$ cat src/rtl/regfile_pkg.sv
// Shared types and helpers for the multi-port register file and its dump engine.
// No logic; latency and backpressure are defined by the modules that import it.
package regfile_pkg;

    typedef enum logic [2:0] {
        IDLE = 3'd0,
        SCAN = 3'd1,
        IDX  = 3'd2,
        DATA = 3'd3,
        END  = 3'd4
    } dump_state_t;

    localparam logic [7:0] DUMP_END_BYTE = 8'hFF;

    function automatic int clog2(input int n);
        int r;
        r = 0;
        while ((1 << r) < n) r++;
        return r;
    endfunction

endpackage

$ cat src/rtl/dump_byte_serializer.sv
// Presents an index byte, then a word LSB-first, or a lone END byte, as a valid/ready byte stream.
// Load-to-valid latency 1 cycle; holds data and last stable while valid && !ready.
module dump_byte_serializer
    import regfile_pkg::*;
#(
    parameter int XLEN = 32
) (
    input  logic            clk,
    input  logic            reset,
    input  logic            load,
    input  logic            loadEnd,
    input  logic [7:0]      loadIdx,
    input  logic [XLEN-1:0] loadWord,
    output logic            outValid,
    input  logic            outReady,
    output logic [7:0]      outData,
    output logic            outLast,
    output logic            done
);

    localparam int NB = XLEN / 8;
    localparam int CW = (clog2(NB) < 1) ? 1 : clog2(NB);
    localparam logic [CW-1:0] LAST_CNT = CW'(NB - 1);

    logic            isEnd;
    logic            isIdx;
    logic [CW-1:0]   cnt;
    logic [7:0]      idxByte;
    logic [XLEN-1:0] word;
    logic            xfer;

    assign xfer     = outValid && outReady;
    assign outData  = isEnd ? DUMP_END_BYTE : (isIdx ? idxByte : word[7:0]);
    assign outLast  = isEnd;
    assign done     = xfer && !isIdx && (isEnd || cnt == LAST_CNT);

    // loadEnd may coincide with the final data transfer and must win over it.
    always_ff @(posedge clk or posedge reset) begin
        if (reset) begin
            outValid <= 1'b0;
            isEnd    <= 1'b0;
            isIdx    <= 1'b0;
            cnt      <= '0;
            idxByte  <= '0;
            word     <= '0;
        end else if (load) begin
            outValid <= 1'b1;
            isEnd    <= 1'b0;
            isIdx    <= 1'b1;
            cnt      <= '0;
            idxByte  <= loadIdx;
            word     <= loadWord;
        end else if (loadEnd) begin
            outValid <= 1'b1;
            isEnd    <= 1'b1;
            isIdx    <= 1'b0;
        end else if (xfer) begin
            if (isEnd) begin
                outValid <= 1'b0;
                isEnd    <= 1'b0;
            end else if (isIdx) begin
                isIdx <= 1'b0;
            end else begin
                word <= word >> 8;
                cnt  <= cnt + CW'(1);
                if (cnt == LAST_CNT) outValid <= 1'b0;
            end
        end
    end

endmodule

$ cat src/rtl/regfile_mp_dump.sv
// NRD-read/1-write flop register file (x0 hardwired) with dirty tracking and a byte-stream dump engine.
// Reads: 1 cycle, optional write-first bypass; dump: stalls on dump_ready, never stalls reads/writes.
module regfile_mp_dump
    import regfile_pkg::*;
#(
    parameter int XLEN   = 32,
    parameter int NREGS  = 32,
    parameter int NRD    = 2,
    parameter int BYPASS = 1,
    localparam int AW    = clog2(NREGS)
) (
    input  logic                  clk,
    input  logic                  reset,
    input  logic                  write,
    input  logic [AW-1:0]         wrAddr,
    input  logic [XLEN-1:0]       wrData,
    input  logic [NRD*AW-1:0]     rdAddr,
    output logic [NRD*XLEN-1:0]   rdData,
    output logic [NREGS*XLEN-1:0] regfilePort,
    input  logic                  dump_start,
    input  logic                  dump_dirty_only,
    output logic                  dump_busy,
    output logic                  dump_valid,
    input  logic                  dump_ready,
    output logic [7:0]            dump_data,
    output logic                  dump_last
);

    logic [NREGS-1:0][XLEN-1:0] regs;
    logic [NREGS-1:0]           dirty;
    logic                       wrEn;

    dump_state_t                state;
    logic [AW-1:0]              ptr;
    logic                       modeAll;
    logic                       ptrLast;
    logic                       selected;
    logic                       capture;
    logic                       loadEnd;
    logic                       serDone;
    logic                       xfer;

    assign wrEn        = write && (wrAddr != '0);
    assign regfilePort = regs;

    always_ff @(posedge clk or posedge reset) begin
        if (reset) begin
            regs <= '0;
        end else if (wrEn) begin
            regs[wrAddr] <= wrData;
        end
    end

    for (genvar p = 0; p < NRD; p++) begin : g_rd
        logic [AW-1:0]   addr;
        logic [XLEN-1:0] rdNext;
        logic [XLEN-1:0] rdQ;

        assign addr = rdAddr[p*AW +: AW];

        always_comb begin
            rdNext = regs[addr];
            if (addr == '0) begin
                rdNext = '0;
            end else if (BYPASS != 0 && wrEn && wrAddr == addr) begin
                rdNext = wrData;
            end
        end

        always_ff @(posedge clk or posedge reset) begin
            if (reset) rdQ <= '0;
            else       rdQ <= rdNext;
        end

        assign rdData[p*XLEN +: XLEN] = rdQ;
    end

    assign ptrLast  = (ptr == AW'(NREGS - 1));
    assign selected = modeAll || (dirty[ptr] && ptr != '0);
    assign capture  = (state == SCAN) && selected;
    assign xfer     = dump_valid && dump_ready;
    assign loadEnd  = ((state == SCAN) && !selected && ptrLast) ||
                      ((state == DATA) && serDone && ptrLast);
    assign dump_busy = (state != IDLE);

    // A write landing on the register being captured keeps it dirty: the write is assigned last.
    always_ff @(posedge clk or posedge reset) begin
        if (reset) begin
            dirty <= '0;
        end else begin
            if (capture) dirty[ptr]    <= 1'b0;
            if (wrEn)    dirty[wrAddr] <= 1'b1;
        end
    end

    always_ff @(posedge clk or posedge reset) begin
        if (reset) begin
            state   <= IDLE;
            ptr     <= '0;
            modeAll <= 1'b0;
        end else begin
            case (state)
                IDLE: begin
                    if (dump_start) begin
                        state   <= SCAN;
                        ptr     <= '0;
                        modeAll <= !dump_dirty_only;
                    end
                end
                SCAN: begin
                    if (selected)     state <= IDX;
                    else if (ptrLast) state <= END;
                    else              ptr   <= ptr + AW'(1);
                end
                IDX: begin
                    if (xfer) state <= DATA;
                end
                DATA: begin
                    if (serDone) begin
                        if (ptrLast) begin
                            state <= END;
                        end else begin
                            state <= SCAN;
                            ptr   <= ptr + AW'(1);
                        end
                    end
                end
                END: begin
                    if (xfer) state <= IDLE;
                end
                default: state <= IDLE;
            endcase
        end
    end

    // The captured word is the pre-write storage value, so writes never alter bytes in flight.
    dump_byte_serializer #(
        .XLEN(XLEN)
    ) u_ser (
        .clk      (clk),
        .reset    (reset),
        .load     (capture),
        .loadEnd  (loadEnd),
        .loadIdx  (8'(ptr)),
        .loadWord (regs[ptr]),
        .outValid (dump_valid),
        .outReady (dump_ready),
        .outData  (dump_data),
        .outLast  (dump_last),
        .done     (serDone)
    );

endmodule

$ cat config.mk
export PLATFORM = ihp-sg13g2
export DESIGN_NAME = regfile_mp_dump
export DESIGN_NICKNAME = d
export VERILOG_FILES = /design/src/rtl/regfile_pkg.sv /design/src/rtl/dump_byte_serializer.sv /design/src/rtl/regfile_mp_dump.sv
export SDC_FILE = /design/constraint.sdc
export NUM_CORES = 2
export LEC_CHECK = 0
export BUFFER_PORTS_ARGS = -buffer_cell sg13g2_buf_2
export CORE_ASPECT_RATIO = 0.8
export CORE_MARGIN = 20
export CORE_UTILIZATION = 50
export DETAILED_ROUTE_END_ITERATION = 10
export HOLD_SLACK_MARGIN = 0.15
export PLACE_DENSITY = 0.74
export SETUP_SLACK_MARGIN = 0.1
export SLEW_MARGIN = 10
export SYNTH_ARGS = -nofsm -noshare
export SYNTH_HDL_FRONTEND = slang
export SYNTH_SLANG_ARGS = --single-unit
$ cat constraint.sdc
create_clock -name clk -period 60.9 [get_ports clk]
set_input_delay 9.135 -clock clk [delete_from_list [all_inputs] [get_ports clk]]
set_output_delay 9.135 -clock clk [all_outputs]
set_load 0.01 [all_outputs]
Word-level counts from Yosys, hierarchy flattened
Cells that the tools add are included.

word-level totals
  register bits = 1171

cells by class
  add/subtract/negate cells = 2
  magnitude comparators = 6
  equal/unequal tests = 19
  mux-type cells = 59
  bitwise logic cells = 3
  reductions and logical operators = 36

operator list
  operator              count
  $bwmux W1024          1
  $bmux W32 S5          3
  $mux W32              15
  $demux W32 S5         1
  $and A32 B32 Y32      1
  $not A32 Y32          1
  $or A32 B32 Y32       1
  $lt A5 B6 Y1 const B  4
  $mux W3               7
  $mux W5               4
  $mux W1               16
  $mux W8               2
  $pmux W3 S5           1
  $pmux W5 S3           1
  $logic_and A1 B1 Y1   14
  $ne A2 B2 Y1 const B  6
  $demux W1 S5          2
  $eq A5 B5 Y1          2
  $ge A5 B1 Y1 const B  2
  $logic_not A5 Y1      2
  $mux W2               5
  $reduce_bool A5 Y1    2
  $reduce_bool A3 Y1    3
  $reduce_and A4 Y1     2
  19 further kinds      27

Depth between registers and ports, before layout
  depth after elaboration = 10
  depth in mapped cells = 14
  gate-level depth less buffers = 8

Modules after synthesis
Synthesis repeated with hierarchy kept, for this count alone.

unflattened totals
  cells, all modules = 5164
  area total of the unflattened synthesis = 123941.6 sq um

by module, submodules not included
  module                instances  cells an instance  area each (sq um)  seq. area each (sq um)
  regfile_mp_dump       1          4904               119537.1           53740.7
  dump_byte_serializer  1          260                4404.5             2204.5

Worst setup path before layout
No wires, ideal clock.

  path kind = input to register
  start point = in rdAddr[5]
  end point = reg g_rd[1].rdQ[10]
  data arrival time = 10.461 ns
  data required time = 60.778 ns
  setup slack = 50.317 ns
  stages = 8
  cells stage by stage = buf_1 -> buf_2 -> buf_2 -> buf_1 -> mux4_1 -> mux2_1 -> mux4_1 -> mux2_1

on the way
  longest elaborated chain between the ends = 4
  elaborated cells on any way between the ends = 7
  those cells by class = 1 x eq/ne; 4 x mux; 2 x reduce/logical

RTL lines
  what                                                                          line                                          source
  start, declared                                                               regfile_mp_dump.sv:17                         input logic [NRD*AW-1:0] rdAddr,
  $bmux W32 S5 / $eq A5 B5 Y1 (equally long branches)                           regfile_mp_dump.sv:62, regfile_mp_dump.sv:65
  $mux W32 (implied by the code) / $logic_and A1 B1 Y1 (equally long branches)  regfile_mp_dump.sv:62, regfile_mp_dump.sv:65
  $mux W32                                                                      regfile_mp_dump.sv:65                         end else if (BYPASS != 0 && wrEn && wrAddr == addr) begin
  $mux W32 *                                                                    regfile_mp_dump.sv:63                         if (addr == '0) begin
  net g_rd[1].rdNext[10]                                                        regfile_mp_dump.sv:56                         logic [XLEN-1:0] rdNext;
  end signal, assigned                                                          regfile_mp_dump.sv:72                         else rdQ <= rdNext;
  end, declared                                                                 regfile_mp_dump.sv:57                         logic [XLEN-1:0] rdQ;

Mark *: on every way through the listed nets, which the timed path passes. The rest lies on a longest branch. The select of a mux whose other input is x is not followed.
A chain may end at the register's enable or synchronous reset.

Final worst setup path
  start point = in rdAddr[5]
  end point = reg g_rd[1].rdQ[19]

Same word-level chain as after synthesis.

==> flow_summary_export.csv <==
group,metric,value,unit
clock_tree,cts.htree.levels,5,
setup_path,end_kind,"flip-flop",
global_route,grt.total_usage,18.1,%
clock_tree,cts_hold_fix_bufs,0,
sta,slew_headroom,40.3,%
layout,area.growth.synth_to_final,17.1,%
placement,dp_hpwl,334000,um
clock_tree,postCtsResizedCells,0,
setup_path,reg2reg_to,"u_ser.word[23]",
drt,first_iter_violations,4835,
setup_path,largest_fanout_on_the_critical_path,8,
status,violated_checks,"max-fanout violations",
clock_tree,worstSkewPairLatency,0.44,ns
min_path,hold_path.class,"reg -> reg",
clock_tree,clk_root_buffer_cell,"sg13g2_buf_16",
placement,gp_congestion,0.623,
sta,pins_over_their_fanout_limit,2,
clock_tree,cts_post_setup_buffers_inserted,0,
drt,drt-pass1-iter-count,5,
sta,worst_slew_pin_slew,1.50,ns
floorplanning,initial_core_util,50.6,%
synth,most_frequently_used_flop_master_after_synthesis,"sg13g2_dfrbpq_1",
sta,timing.final.crit_period,12.19,ns
clock_tree,cts.sinks,1139,
drt,drtAntennaViolNets,0,
status,run_status,"complete, but fails checks",
layout,drive_above_1_share,20.7,%
floorplanning,horizontal_die_dimension,594,um
pwr,power.static_leakage,7.36,uW
drt,routed-via-count,54300,
synth,synth_common_cells,"sg13g2_mux2_1 (1432), sg13g2_dfrbpq_1 (1139), sg13g2_mux4_1 (713)",
synth,synth.distinct_cells,30,
sta,finalHoldViolCount,0,
global_route,initial_antenna_violation_count,4,
drt,detail_route.wirelength,423000,um
clock_tree,cts_max_path_buffers,4,
sta,clock-skew-final,0.0157,ns
layout,n_fill_cell,11400,
synth,synthesis.area_per_instance,25.4,sq um
sta,fin_hold_ws,0.280,ns
synth,synth_area_leader_cell,"sg13g2_dfrbpq_1",
setup_path,setup.worst_path.start_class,"input pin",
synth,post_synth_main_area_contributors,"sg13g2_dfrbpq_1 (45%), sg13g2_mux4_1 (22%), sg13g2_mux2_1 (21%), sg13g2_buf_1 (3.1%), sg13g2_a22oi_1 (1.0%)",
clock_tree,cts-buffers-inserted,192,
global_route,overflow,0,
layout,fin_nets,6463,
min_path,worst_hold_path.endpoint,"dirty[0]",
synth,yosys_warnings,1,
floorplanning,design.portCount,1152,
floorplanning,die-area,287000,sq um
clock_tree,clk_pin_slew,0.03,ns
setup_path,setup.reg_to_reg.worst_slack,56.84,ns
setup_path,worst_ep_required_time,61.22,ns
sta,fmaxAchievable,0.0820,GHz
floorplanning,fp.dieH,483,um
synth,yosysMostFrequentCell,"sg13g2_mux2_1",
flow_run,max_cap_viol,0,
sta,timing_max_transition_violations_final,0,
global_route,largest_net_degree_at_the_start_of_global_routing,17,
setup_path,worst_ep_arrival_time,12.51,ns
layout,multiInputGateArea,61300,sq um
setup_path,timing.reg2reg.worst_path_depth,16,
sta,grt_setup_unrepaired,"no",
placement,place.port_buffers,1119,
pwr,ir_worst_vdd,0.310,mV
synth,seq_total_area_yosys,45.5,%
layout,area.sequential,55800,sq um
drt,wl_per_cell,65.7,um
min_path,hold_path_startpoint,"dirty[0]",
min_path,hold-path-cell-count,2,
sta,finalCritPeriodShare,20.0,%
synth,synthesis.area,123000,sq um
setup_path,crit-reg2reg-launch,"ptr[3]",
pwr,p_per_area,20.4,nW/um^2
setup_path,worstSetupPathType,"in -> reg",
synth,synth.ff_latch_count,1139,
sta,final-setup-viol-count,0,
pwr,power,2930,uW
drt,drt_drc_violations_left,0,
synth,synth_cells,4826,
synth,yosysTopAreaCellShare,45.5,%
floorplanning,core,243000,sq um
floorplanning,tapCellCount,0,
global_route,first_global_vias,53700,
floorplanning,placementRows,116,
global_route,first_pass_grt_wire_length,566000,um
drt,vias_per_cell,8.45,
sta,totalNegativeSetupSlack,0,ns
clock_tree,tritoncts,"done",
## layer usage
layer,routed length (um),GRT usage [%]
Metal2,189000,40.1
Metal3,203000,31.5
Metal4,29300,1.63
Metal5,1890,0.168
## area by class of cell
cell class | instances | area share, %
diodes | 3 | 0.0114
repair buffers | 2000 | 11.5
flip-flops and latches | 1139 | 38.8
clock buffers | 208 | 6.57
multi-input cells | 2984 | 42.7
inverters | 61 | 0.231
tie cells | 32 | 0.162
## cells in the final DEF (no fill, tap or decap), drive strengths merged, types with 32 or more instances in the layout
| cell type | instances |
|---|---|
| buf | 2208 |
| mux2 | 1432 |
| dfrbpq | 1139 |
| mux4 | 713 |
| a21oi | 134 |
| a22oi | 113 |
| nor2 | 96 |
| nand2 | 93 |
| o21ai | 77 |
| a221oi | 74 |
| inv | 61 |
| nor2b | 60 |
| nand3 | 51 |
| a21o | 38 |
| tielo | 32 |
## state kept, by name (all words and copies together), names as in the netlist
signal / count
regfilePort: 992
g_rd.rdQ: 64
dirty: 32
u_ser.word: 32
ptr: 5
u_ser.idxByte: 5
state: 3
u_ser.cnt: 2
modeAll: 1
u_ser.isIdx: 1
u_ser.outLast: 1
u_ser.outValid: 1
## through the flow
step | instances | area (sq um) | utilization, % | setup slack, ns
2_1_floorplan | 4857 | 123000 | - | 32.50
3_3_place_gp | 6216 | 134000 | 55.3 | 48.39
3_5_place_dp | 6216 | 134000 | 55.3 | 48.34
4_1_cts | 6424 | 144000 | 59.2 | 48.90
5_1_grt | 6426 | 144000 | 59.2 | 48.68
6_report | 6427 | 144000 | 59.2 | 48.71
## worst max-delay path, cell delays in order
cell and delay, ns:
sg13g2_buf_2 0.11, sg13g2_buf_1 0.27, sg13g2_buf_1 0.25, sg13g2_buf_1 0.32, sg13g2_buf_1 0.30, sg13g2_buf_1 0.24, sg13g2_buf_1 0.26, sg13g2_buf_1 0.26
sg13g2_buf_1 0.25, sg13g2_buf_1 0.35, sg13g2_mux4_1 0.32, sg13g2_mux2_1 0.12, sg13g2_mux4_1 0.19, sg13g2_mux2_1 0.12
## kinds of logic after synthesis
group / after synthesis / synth area share, %
other: 1 / 0.00592
AO/OA/AOI/OAI: 436 / 3.83
flip-flops: 1139 / 45.5
AND/OR/NAND/NOR: 393 / 2.70
multiplexers: 2145 / 43.3
XOR/XNOR: 10 / 0.118
buffers and inverters: 702 / 4.54
## worst max-delay path by stage
stage | startpoint | endpoint | cells after the start
after floorplan | reset | dirty[0] | 1
after global placement | rdAddr[5] | g_rd[1].rdQ[21] | 15
after detailed placement | rdAddr[5] | g_rd[1].rdQ[19] | 14
after CTS | rdAddr[5] | g_rd[1].rdQ[19] | 14
after global routing | rdAddr[5] | g_rd[1].rdQ[19] | 15
final | rdAddr[5] | g_rd[1].rdQ[19] | 14
## where the power goes
group          total [uW]  switching, uW  internal, uW
registers            1380            168          1210
logic                 791            364           426
clock network         753            251           497
total                2930            782          2140
No activity file was read; power rests on OpenSTA's default activity.
